File: config.mk
export PLATFORM = asap7
export DESIGN_NAME = div8_stream_ctrl
export DESIGN_NICKNAME = d
export VERILOG_FILES = /design/src/rtl/div8_stream_ctrl.sv
export SDC_FILE = /design/constraint.sdc
export NUM_CORES = 1
export LEC_CHECK = 0
export BUFFER_PORTS_ARGS = -buffer_cell BUFx2_ASAP7_75t_R
export CAP_MARGIN = 20
export CORE_ASPECT_RATIO = 0.6
export CORE_MARGIN = 1
export CORE_UTILIZATION = 49
export CORNER = BC
export CTS_CLUSTER_SIZE = 24
export DETAILED_ROUTE_END_ITERATION = 12
export HOLD_SLACK_MARGIN = 2.0
export PLACE_DENSITY = 0.75
export SLEW_MARGIN = 0
export SYNTH_ARGS = -nofsm -noshare
export SYNTH_HDL_FRONTEND = slang
export SYNTH_SLANG_ARGS = --single-unit
File: constraint.sdc
# times in ps, capacitances in fF
create_clock -name clk -period 212 [get_ports clk]
set_clock_uncertainty 15 [all_clocks]
set_input_delay 42.4 -clock clk [delete_from_list [all_inputs] [get_ports clk]]
set_output_delay 42.4 -clock clk [all_outputs]
set_load 2 [all_outputs]
File: src/rtl/div8_stream_ctrl.sv
// Streaming valid/ready shell around the 8-bit combinational array divider: operand register
// feeding the divider, result FIFO draining it. Optional dbz flag path: DIV8_DBZ_FLAG_EN.
module div8_stream_ctrl #(
   parameter int RES_DEPTH = 2
) (
   input  logic                         clk,
   input  logic                         rst,
   input  logic                         in_valid,
   output logic                         in_ready,
   input  logic [7:0]                   in_dividend,
   input  logic [7:0]                   in_divisor,
   output logic [7:0]                   div_sbc,
   output logic [7:0]                   div_sc,
   input  logic [7:0]                   div_q,
   input  logic [7:0]                   div_r,
   output logic                         out_valid,
   input  logic                         out_ready,
   output logic [7:0]                   out_q,
   output logic [7:0]                   out_r,
   output logic                         out_dbz,
   output logic [$clog2(RES_DEPTH):0]   occupancy
);

   localparam int PW = $clog2(RES_DEPTH);
   localparam int OW = PW + 1;

   logic          a_valid_r;
   logic [PW-1:0] rd_ptr_r;
   logic [PW-1:0] wr_ptr_r;
   logic [OW-1:0] occ_r;
   logic [7:0]    mem_q_r [RES_DEPTH];
   logic [7:0]    mem_r_r [RES_DEPTH];
   logic          push_in_s;
   logic          pop_s;
   logic          a_move_s;

   // Handshake decode; a full FIFO still accepts A when its head leaves this cycle
   always_comb begin
      pop_s     = (occ_r != {OW{1'b0}}) & out_ready;
      a_move_s  = a_valid_r & ((occ_r < OW'(RES_DEPTH)) | pop_s);
      in_ready  = ~a_valid_r | a_move_s;
      push_in_s = in_valid & in_ready;
      out_valid = (occ_r != {OW{1'b0}});
      occupancy = occ_r;
   end

   // Operand stage A: holds divider inputs steady until the result is captured
   always_ff @(posedge clk) begin
      if (rst) begin
         a_valid_r <= 1'b0;
         div_sbc   <= 8'h00;
         div_sc    <= 8'h00;
      end else if (push_in_s) begin
         a_valid_r <= 1'b1;
         div_sbc   <= in_dividend;
         div_sc    <= in_divisor;
      end else if (a_move_s) begin
         a_valid_r <= 1'b0;
      end else begin
         a_valid_r <= a_valid_r;
      end
   end

   // FIFO pointers and occupancy
   always_ff @(posedge clk) begin
      if (rst) begin
         rd_ptr_r <= {PW{1'b0}};
         wr_ptr_r <= {PW{1'b0}};
         occ_r    <= {OW{1'b0}};
      end else begin
         if (a_move_s) begin
            wr_ptr_r <= wr_ptr_r + PW'(1);
         end
         if (pop_s) begin
            rd_ptr_r <= rd_ptr_r + PW'(1);
         end
         case ({a_move_s, pop_s})
            2'b10:   occ_r <= occ_r + OW'(1);
            2'b01:   occ_r <= occ_r - OW'(1);
            default: occ_r <= occ_r;
         endcase
      end
   end

   // Result storage, contents are don't-care until written
   always_ff @(posedge clk) begin
      if (a_move_s) begin
         mem_q_r[wr_ptr_r] <= div_q;
         mem_r_r[wr_ptr_r] <= div_r;
      end
   end

`ifdef DIV8_DBZ_FLAG_EN
   logic a_dbz_r;
   logic mem_dbz_r [RES_DEPTH];

   // Divide-by-zero flag follows the operands through A and the FIFO
   always_ff @(posedge clk) begin
      if (rst) begin
         a_dbz_r <= 1'b0;
      end else if (push_in_s) begin
         a_dbz_r <= (in_divisor == 8'h00);
      end else begin
         a_dbz_r <= a_dbz_r;
      end
      if (a_move_s) begin
         mem_dbz_r[wr_ptr_r] <= a_dbz_r;
      end
   end
`endif

   // Head presentation, forced to zero while empty
   always_comb begin
      out_q   = 8'h00;
      out_r   = 8'h00;
      out_dbz = 1'b0;
      if (out_valid) begin
         out_q = mem_q_r[rd_ptr_r];
         out_r = mem_r_r[rd_ptr_r];
`ifdef DIV8_DBZ_FLAG_EN
         out_dbz = mem_dbz_r[rd_ptr_r];
`else
         out_dbz = 1'b0;
`endif
      end else begin
         out_q   = 8'h00;
         out_r   = 8'h00;
         out_dbz = 1'b0;
      end
   end

endmodule
==> summary.md, run 1 <==
| Metric | Value |
|---|---|
| FF-to-FF path depth | `6` |
| Fin. max-slew vios | `0` |
| Die Ht | `8.662 um` |
| Actual slew at the worst max-slew pin | `74.49 ps` |
| Fraction of layout cells with a size suffix above 1 | `51.60%` |
| Post-synth top area cell | `DFFHQNx1` |
| Syn nets | `321` |
| Top-area cell type share of the netlist area | `43.44%` |
| Final HPWL from detailed placement | `494.2 um` |
| WL M3 | `328 um` |
| Leak pwr | `28.84 nW` |
| Power Total | `0.9777 mW` |
| FMAX | `4438 MHz` |
| Ys flop type | `DFFHQNx1` |
| Minimum clock period | `225.3 ps` |
| Clock Tree Root | `BUFx4` |
| Sequential area share after synthesis | `43.44%` |
| Unrepaired setup endpoints after global routing | `true` |
| Power density cells | `21860 nW/um^2` |
| Remaining DRCs | `0` |
| Post-synth top cells | `54 x DFFHQNx1, 54 x INVx1, 33 x OA211x2` |
| Crit end category | `output port` |
| Routed length on M4 | `98 um` |
| Fillers | `425` |
| Outcome | `finished with violations` |
| First-pass GRT wire length | `1177 um` |
| H-tree depth | `2` |
| Hold Violations, Final | `0` |
| Critical Path RT | `155 ps` |
| M2 wire length | `294 um` |
| DIE WIDTH | `13.10 um` |
| Mapped Area | `36.25 um^2` |
| Mean Syn Cell Area | `0.1272 um^2` |
| Worst setup SP type | `register` |
| Die ar. | `113.5 um^2` |
| Tot GR Track Use | `8.004%` |
| Syn Inst Count | `285` |
| PortBufs | `71` |
| Initial DRC Count | `94` |
| Ant. Diodes | `0` |
| Total gr overflow | `0` |
| Max-cap violations | `0` |
| Hold depth | `3` |
| Vias in the first global route | `2654` |
| Nets | `411` |
| CTS buffer count | `5` |
| Arrival time worst endpoint | `168 ps` |
| CTS tree | `done` |
| Worst Path Max Fanout | `16` |
| Asr flop ratio synth | `0%` |
| Critical path type | `register to output port` |
| Top routing layer in use | `M5` |
| 1st-pass router iterations | `4` |
| Routed via count | `2865` |
| Drt wl/cell | `1.790 um` |
| Clk pin slew, worst setup/hold paths | `23 ps` |
| Setup Viol. Count Final | `17` |
| Synth area leaders | `DFFHQNx1 43%, OA211x2 11%, INVx1 6.5%` |
| Antenna-violating nets left | `0` |
| IO Pins | `73` |
| #FFs+latches synth | `54` |
| Core area | `71.73 um^2` |
| Synth unique cells | `26` |
| Initial core utilization | `50.53%` |
| Hold Slack | `2.661 ps` |
| Final Cycle Share | `106.3%` |
| Slew HR | `76.72%` |
| Hold crit path type | `primary input to register` |
| Gpl congestion | `0.5304` |
| Area grow syn2layout | `23.37%` |
| Clock sink count | `54` |
| Failing checks | `setup timing` |
| Ys Warns | `1` |
| Clock latency on the worst-skew pair | `44 ps` |
| Largest net degree at the start of global routing | `34` |
| Final wirelength | `759 um` |
| Rows | `24` |
| Max VDD drop | `9746 uV` |
| Routed vias/inst | `6.757` |
| Final setup margin | `-13.31 ps` |
| Clock buffer depth | `2` |
## worst max-delay path, stage by stage (launching register included)
cell      delay (ps)
DFFHQNx1          45
BUFx10            24
NAND2x1            8
OA211x2           27
BUFx3             14
## through the flow
stage                     cells  setup WS [ps]  instance area (um^2)  utilization [%]  TNS [ps]
after global routing        424         -16.71                 44.72            62.34    -257.9
after detailed placement    388          22.77                 41.09            57.28         0
final                       424         -13.31                 44.72            62.34    -196.7
after floorplan             285          25.29                 36.25                -         0
after CTS                   414         -13.18                 43.62            60.81    -188.3
after global placement      388          26.22                 41.09            57.28         0
## routing by layer
metal,GRT usage (%),vias up
M6,0,0
M5,3.255,0
M2,18.86,1481
M3,13.48,197
M7,0,-
M4,4.036,52
M1,-,1135
## worst paths after layout
| check | start | end | slack (ps) |
|---|---|---|---|
| worst max-delay path | register | out_q[6] | -13 |
| worst min register to register | mem_r_r[1][5] | mem_r_r[1][5] | 32 |
| worst min-delay path | rst | a_valid_r | 3 |
| worst max register to register | occupancy[1] | mem_q_r[1][4] | 19 |
## cell usage in the layout, fill, tap and decap left out, drive strengths merged, types with 3 or more instances in the layout
| cell | instances |
|---|---|
| BUF | 114 |
| INV | 54 |
| DFFHQN | 54 |
| OA211 | 33 |
| OA21 | 20 |
| NAND2 | 19 |
| AO21 | 18 |
| OR2 | 17 |
| AND4 | 16 |
| OR4 | 16 |
| AOI21 | 3 |
| OR3 | 3 |
| AND3 | 3 |
| NOR2 | 3 |
## repair_timing
item                                    CTS  global route
endpoints found under the setup margin   18            17
hold buffers                             18             0
setup buffers                             0             8
hold endpoints to repair                 19             0
pin swaps                                 0             2
cloned                                    0             2
gates resized for setup                  19             6
## state kept, by name, summed over array words and instances, names as in the netlist, named ones only
register / cells
rd_ptr_r: 1
mem_r_r: 16
div_sc: 8
occupancy: 2
mem_q_r: 16
a_valid_r: 1
wr_ptr_r: 1
div_sbc: 8
## cell type report
| cell class | instances | area, um^2 | area share [%] |
|---|---|---|---|
| Multi-Input combinational cell | 153 | 15.88 | 35.51 |
| Sequential cell | 54 | 15.76 | 35.25 |
| Timing Repair Buffer | 106 | 8.413 | 18.81 |
| Inverter | 54 | 2.362 | 5.282 |
| Tap cell | 48 | 1.400 | 3.130 |
| Clock buffer | 8 | 0.8602 | 1.924 |
| Tie cell | 1 | 0.04374 | 0.09782 |
## kinds of logic (layout without fill, tap and decap cells)
group,count (synthesis),count (layout),synth area share [%]
compound gates,76,76,22.49
buf+inv,78,168,13.40
flops,54,54,43.44
other cells,1,1,0.1207
simple gates,76,77,20.56
## report_power, final
| group | internal [mW] | total, mW | switching [mW] |
|---|---|---|---|
| clock | 0.0911 | 0.212 | 0.121 |
| combinational | 0.137 | 0.248 | 0.111 |
| sequential | 0.487 | 0.518 | 0.0309 |
| total | 0.715 | 0.978 | 0.263 |
No activity file was read; power rests on OpenSTA's default activity.
==> run 2: changes to the inputs <==
--- a/config.mk
+++ b/config.mk
@@ -5,6 +5,7 @@
 export SDC_FILE = /design/constraint.sdc
 export NUM_CORES = 1
 export LEC_CHECK = 0
+export ABC_AREA = 1
 export BUFFER_PORTS_ARGS = -buffer_cell BUFx2_ASAP7_75t_R
 export CAP_MARGIN = 20
 export CORE_ASPECT_RATIO = 0.6
==> summary.md, run 2 <==
| Metric | Value |
|---|---|
| H-tree depth | `2 (unchanged)` |
| Arrival time worst endpoint | `169 ps (about the same)` |
| Fillers | `388 (-8.7%)` |
| Minimum clock period | `226.6 ps (+1.326 ps)` |
| Nets | `435 (+5.8%)` |
| Mean Syn Cell Area | `0.1296 um^2 (+1.9%)` |
| Synth unique cells | `20 (-23%)` |
| Syn nets | `319 (-0.62%)` |
| Syn Inst Count | `283 (-0.70%)` |
| Worst Path Max Fanout | `8 (-8)` |
| Post-synth top cells | `54 x DFFHQNx1, 49 x NOR2x1, 39 x INVx1` |
| Rows | `24 (unchanged)` |
| Hold Violations, Final | `0 (unchanged)` |
| PortBufs | `71 (unchanged)` |
| CTS tree | `done` |
| Total gr overflow | `0 (unchanged)` |
| Hold depth | `3 (unchanged)` |
| Clock buffer depth | `2 (unchanged)` |
| Final Cycle Share | `106.9% (+0.63 points)` |
| Ys flop type | `DFFHQNx1` |
| Final HPWL from detailed placement | `455.4 um (-7.9%)` |
| Largest registers | `mem_q_r: 16 flops, mem_r_r: 16 flops` |
| Clock latency on the worst-skew pair | `44 ps (about the same)` |
| Core area | `72.08 um^2 (+0.49%)` |
| Worst setup SP type | `register` |
| IO Pins | `73 (unchanged)` |
| Max-cap violations | `0 (unchanged)` |
| Die Ht | `8.702 um (+0.46%)` |
| Antenna-violating nets left | `0 (unchanged)` |
| Outcome | `finished with violations` |
| Clock Tree Root | `BUFx4` |
| Unrepaired setup endpoints after global routing | `true` |
| FMAX | `4412 MHz (-0.58%)` |
| Commonest non-fill, non-tap cell in the layout | `BUFx2` |
| Hold crit path type | `primary input to register` |
| First-pass GRT wire length | `1093 um (-7.1%)` |
| Actual slew at the worst max-slew pin | `57.79 ps (-16.70 ps)` |
| Initial core utilization | `50.89% (+0.36 points)` |
| Slew HR | `81.94% (+5.2 points)` |
| Ant. Diodes | `0 (unchanged)` |
| Mapped Area | `36.68 um^2 (+1.2%)` |
| Die ar. | `114.6 um^2 (+0.98%)` |
| Crit end category | `output port` |
| Failing checks | `setup timing` |
| Area grow syn2layout | `32.16%` |
| Clock sink count | `54 (unchanged)` |
| Largest net degree at the start of global routing | `34 (unchanged)` |
| Remaining DRCs | `0 (unchanged)` |
| Initial DRC Count | `49 (-48%)` |
| WL M3 | `293 um (-11%)` |
| CTS buffer count | `5 (unchanged)` |
| Post-synth top area cell | `DFFHQNx1` |
| Critical Path RT | `155 ps (about the same)` |
| Ys Warns | `1 (unchanged)` |
| Final wirelength | `680 um (-10%)` |
| Routed vias/inst | `5.922 (-12%)` |
| Asr flop ratio synth | `0% (unchanged)` |
| Final setup margin | `-14.64 ps (-1.325 ps)` |
| M2 wire length | `287 um (-2.4%)` |
| Synth area leaders | `DFFHQNx1 43%, NOR2x1 12%, NOR2x2 7.9%` |
| Routed via count | `2653 (-7.4%)` |
| FF-to-FF path depth | `6 (unchanged)` |
| Count leader, synth | `DFFHQNx1` |
| Hold Slack | `6.285 ps (+3.624 ps)` |
| Sequential area share after synthesis | `42.93% (-0.52 points)` |
| Clk pin slew, worst setup/hold paths | `23 ps (about the same)` |
| Fraction of layout cells with a size suffix above 1 | `45.50% (-6.1 points)` |
| Routed length on M4 | `54 um (-45%)` |
| Top-area cell type share of the netlist area | `42.93% (-0.52 points)` |
| Power density cells | `22960 nW/um^2 (+5.0%)` |
| Setup Viol. Count Final | `18 (+1)` |
| Tot GR Track Use | `7.181% (-0.82 points)` |
| Post-layout util | `67.25% (+4.9 points)` |
| Drt wl/cell | `1.518 um (-15%)` |
| Critical path type | `register to output port` |
| #FFs+latches synth | `54 (unchanged)` |
| Max VDD drop | `8981 uV (-7.9%)` |
| DIE WIDTH | `13.17 um (+0.51%)` |
| 1st-pass router iterations | `4 (unchanged)` |
| Leak pwr | `30.23 nW (+4.8%)` |
| Commonest cells after routing, fill and taps aside | `88 x BUFx2, 51 x DFFHQNx1, 49 x NOR2x1` |
| Vias in the first global route | `2591 (-2.4%)` |
| Fin. max-slew vios | `0 (unchanged)` |
| Gpl congestion | `0.5214 (-1.7%)` |
run 2: routing by layer:
metal  part of all wire (%)  GRT usage [%]
M4                      7.9          2.844
M7                        0              0
M3                       43          12.95
M2                       42          16.02
M5                      6.5          3.545
M6                        0              0
run 2: cells by family (layout without fill, tap and decap cells):
| kind of cell | after synthesis | count (layout) | share of synthesized area [%] |
|---|---|---|---|
| AND/OR/NAND/NOR | 92 | 95 | 25.56 |
| flip-flops | 54 | 54 | 42.93 |
| AO/OA/AOI/OAI | 77 | 77 | 22.06 |
| buffers and inverters | 59 | 173 | 9.340 |
| other | 1 | 1 | 0.1192 |
run 2: area by class of cell:
class	count	area (um^2)	share of cell area, %
multi-input cells	172	17.90	36.93
flip-flops and latches	54	15.79	32.57
repair buffers	124	10.21	21.05
inverters	41	1.954	4.030
well taps	48	1.400	2.887
clock buffers	7	1.064	2.195
clock inverters	1	0.1166	0.2406
tie cells	1	0.04374	0.09023
run 2: what timing repair did:
item	4_1_cts	5_1_grt
hold endpoints to repair	51	0
hold buffers	34	0
pin swaps	1	9
gates resized for setup	20	20
endpoints found under the setup margin	18	19
gates cloned	2	3
setup buffers	3	5
run 2: final timing paths:
path | start | slack (ps) | end
max | register | -15 | out_r[6]
min | div_q[0] | 6 | mem_q_r[1][0]
max reg2reg | occupancy[1] | 25 | div_sc[5]
min reg2reg | rd_ptr_r | 31 | register
run 2: worst max-delay path, stage by stage (launching register included):
cell,delay [ps]
DFFHQNx2,55
BUFx12f,18
NAND2x1,7
OA211x2,27
BUFx3,14
run 2: metrics by stage:
stage	area [um^2]	setup WS [ps]	total power [mW]	cells	setup TNS, ps
CTS	47.24	-12.62	1.103	440	-172.4
floorplan	36.68	8.750	0.7643	283	0
detailed placement	42.66	22.10	0.8215	393	0
finish	48.48	-14.64	1.113	448	-229.8
global placement	42.66	22.59	0.8187	393	0
global route	48.48	-20.12	1.144	448	-325.1
run 2: power breakdown:
group | total, mW | switching, mW | leakage, nW | internal, mW
Clock | 0.267 | 0.131 | 1.02 | 0.136
Sequential | 0.539 | 0.0512 | 8.63 | 0.488
Combinational | 0.308 | 0.143 | 20.6 | 0.165
Total | 1.11 | 0.325 | 30.2 | 0.788
==> run 3: changes to the inputs <==
--- a/config.mk
+++ b/config.mk
@@ -12,6 +12,7 @@
 export CORE_MARGIN = 1
 export CORE_UTILIZATION = 49
 export CORNER = BC
+export CTS_BUF_LIST = BUFx4_ASAP7_75t_R BUFx8_ASAP7_75t_R BUFx16f_ASAP7_75t_R
 export CTS_CLUSTER_SIZE = 24
 export DETAILED_ROUTE_END_ITERATION = 12
 export HOLD_SLACK_MARGIN = 2.0
==> summary.md, run 3 (same netlist as run 2, synthesis figures left out) <==
| Metric | Value |
|---|---|
| Outcome | `finished with violations` |
| Failing checks | `setup timing` |
| FMAX | `4407 MHz (-0.12%)` |
| Post-Layout Cell Count | `448 (unchanged)` |
| Setup TNS | `-228.2 ps (+1.608 ps)` |
| Die Ht | `8.702 um (unchanged)` |
| CTS buffer count | `5 (unchanged)` |
| Crit path buf inv count | `2 (unchanged)` |
| Final HPWL from detailed placement | `455.4 um (unchanged)` |
| GR Util M4 | `2.844% (unchanged)` |
| Total gr overflow | `0 (unchanged)` |
| Crit path max-delay family | `flip-flops` |
| Routed via count | `2659 (+0.23%)` |
| CP cell instances | `BUFx12f -> NAND2x1 -> OA211x2 -> BUFx3` |
| Arrival time worst endpoint | `170 ps (about the same)` |
| IO Pins | `73 (unchanged)` |
| Final setup margin | `-14.92 ps (-0.2774 ps)` |
| Clk pin slew, worst setup/hold paths | `23 ps (about the same)` |
| Max VDD drop | `8947 uV (-0.38%)` |
| PortBufs | `71 (unchanged)` |
| Hold crit path type | `primary input to register` |
| Clock buffer depth | `2 (unchanged)` |
| Final wirelength | `678 um (-0.29%)` |
| 1st-pass router iterations | `3 (-1)` |
| Minimum clock period | `226.9 ps (+0.2774 ps)` |
| Worst Path Max Fanout | `8 (unchanged)` |
| Tot GR Track Use | `7.206% (+0.025 points)` |
| GRT M2 Usage | `16.14% (+0.13 points)` |
| Final Cycle Share | `107.0% (+0.13 points)` |
| Remaining DRCs | `0 (unchanged)` |
| Commonest cells after routing, fill and taps aside | `88 x BUFx2, 51 x DFFHQNx1, 49 x NOR2x1` |
| GRT M3 Usage | `12.95% (unchanged)` |
| Clock latency on the worst-skew pair | `44 ps (about the same)` |
| Gpl congestion | `0.5214 (unchanged)` |
| Nets | `435 (unchanged)` |
| Fillers | `385 (-0.77%)` |
| FF-to-FF path depth | `6 (unchanged)` |
| Hold Slack | `5.758 ps (-0.5270 ps)` |
| Placed Instances | `393 (unchanged)` |
| Area grow syn2layout | `32.00%` |
| Critical path type | `register to output port` |
| Ant. Diodes | `0 (unchanged)` |
| Initial DRC Count | `62 (+27%)` |
| Max-cap violations | `0 (unchanged)` |
| Core area | `72.08 um^2 (unchanged)` |
| H-tree depth | `2 (unchanged)` |
| Initial core utilization | `50.89% (unchanged)` |
| Vias in the first global route | `2595 (+0.15%)` |
| WP depth | `4 (unchanged)` |
| Crit-path slowest cell | `DFFHQNx2` |
| Fraction of layout cells with a size suffix above 1 | `45.50% (unchanged)` |
| Dpl ws | `22.10 ps (unchanged)` |
| Crit end category | `output port` |
| Critical Path RT | `155 ps (about the same)` |
| Setup Viol. Count Final | `19 (+1)` |
| Routed vias/inst | `5.935 (+0.23%)` |
| Largest net degree at the start of global routing | `34 (unchanged)` |
| Worst setup SP type | `register` |
| Actual slew at the worst max-slew pin | `57.56 ps (-0.2343 ps)` |
| Hold Violations, Final | `0 (unchanged)` |
| Drt wl/cell | `1.513 um (-0.29%)` |
| Rows | `24 (unchanged)` |
| Die ar. | `114.6 um^2 (unchanged)` |
| First-pass GRT wire length | `1096 um (+0.27%)` |
| Slew HR | `82.01% (about the same)` |
| Worst path max stage delay | `55 ps (about the same)` |
| CTS tree | `done` |
| Hold depth | `3 (unchanged)` |
| Unrepaired setup endpoints after global routing | `true` |
| Commonest non-fill, non-tap cell in the layout | `BUFx2` |
| Largest registers | `mem_q_r: 16 flops, mem_r_r: 16 flops` |
| DIE WIDTH | `13.17 um (unchanged)` |
| R2R setup slack | `25 ps (about the same)` |
| Power density cells | `22780 nW/um^2 (-0.80%)` |
| Gr busiest metal | `M2` |
| Leak pwr | `30.17 nW (-0.22%)` |
| Clock Tree Root | `BUFx4` |
| Antenna-violating nets left | `0 (unchanged)` |
| Clock sink count | `54 (unchanged)` |
| Fin. max-slew vios | `0 (unchanged)` |
## run 3: cell types whose count changed in the layout (fill, tap and decap cells not counted)
cell and delta:
BUFx24 -1, BUFx16f +1, BUFx8 +1, BUFx4f -1
## run 3: worst paths after layout
check | start | endpoint
max | register | out_q[2]
min | rst | occupancy[0]
max reg2reg | occupancy[1] | mem_q_r[1][0]
min reg2reg | rd_ptr_r | register
## run 3: worst reg2reg max path, stage by stage (launching register included)
cell      delay (ps)
DFFHQNx2          49
BUFx6f            19
OAI21x1           21
NOR2x1            14
BUFx6f            24
NOR2x1            25
AO21x1            13
## run 3: area by class of cell
cell class / instances / area, um^2 / area share [%]
multi-input cells: 172 / 17.90 / 36.98
flip-flops and latches: 54 / 15.79 / 32.61
inverters: 41 / 1.954 / 4.035
clock buffers: 7 / 1.006 / 2.078
repair buffers: 124 / 10.21 / 21.08
tie cells: 1 / 0.04374 / 0.09033
clock inverters: 1 / 0.1166 / 0.2409
well taps: 48 / 1.400 / 2.891
## run 3: metal layers
metal  up-vias  routed length (um)  part of all wire (%)
M7           -                   0                     0
M1        1121                   -                     -
M2        1346                 278                    41
M5           0                  43                   6.3
M4          52                  59                   8.7
M6           0                   0                     0
M3         140                 297                    44
## run 3: what timing repair did
item,CTS,global route
hold buffers,34,0
setup buffers,3,5
gates resized for setup,20,20
endpoints found under the hold margin,51,0
setup endpoints to repair,18,19
pin swaps,1,9
cloned,2,3
## run 3: through the flow
stage | utilization [%] | cell area [um^2] | power [mW]
2_1_floorplan | - | 36.68 | 0.7643
3_3_place_gp | 59.18 | 42.66 | 0.8187
3_5_place_dp | 59.18 | 42.66 | 0.8215
4_1_cts | 65.45 | 47.18 | 1.093
5_1_grt | 67.17 | 48.42 | 1.134
6_report | 67.17 | 48.42 | 1.103
## run 3: power by group
part / switching (mW) / internal, mW / total [mW] / leakage (nW)
Clock: 0.131 / 0.125 / 0.257 / 0.957
Combinational: 0.143 / 0.165 / 0.307 / 20.6
Sequential: 0.0513 / 0.488 / 0.539 / 8.63
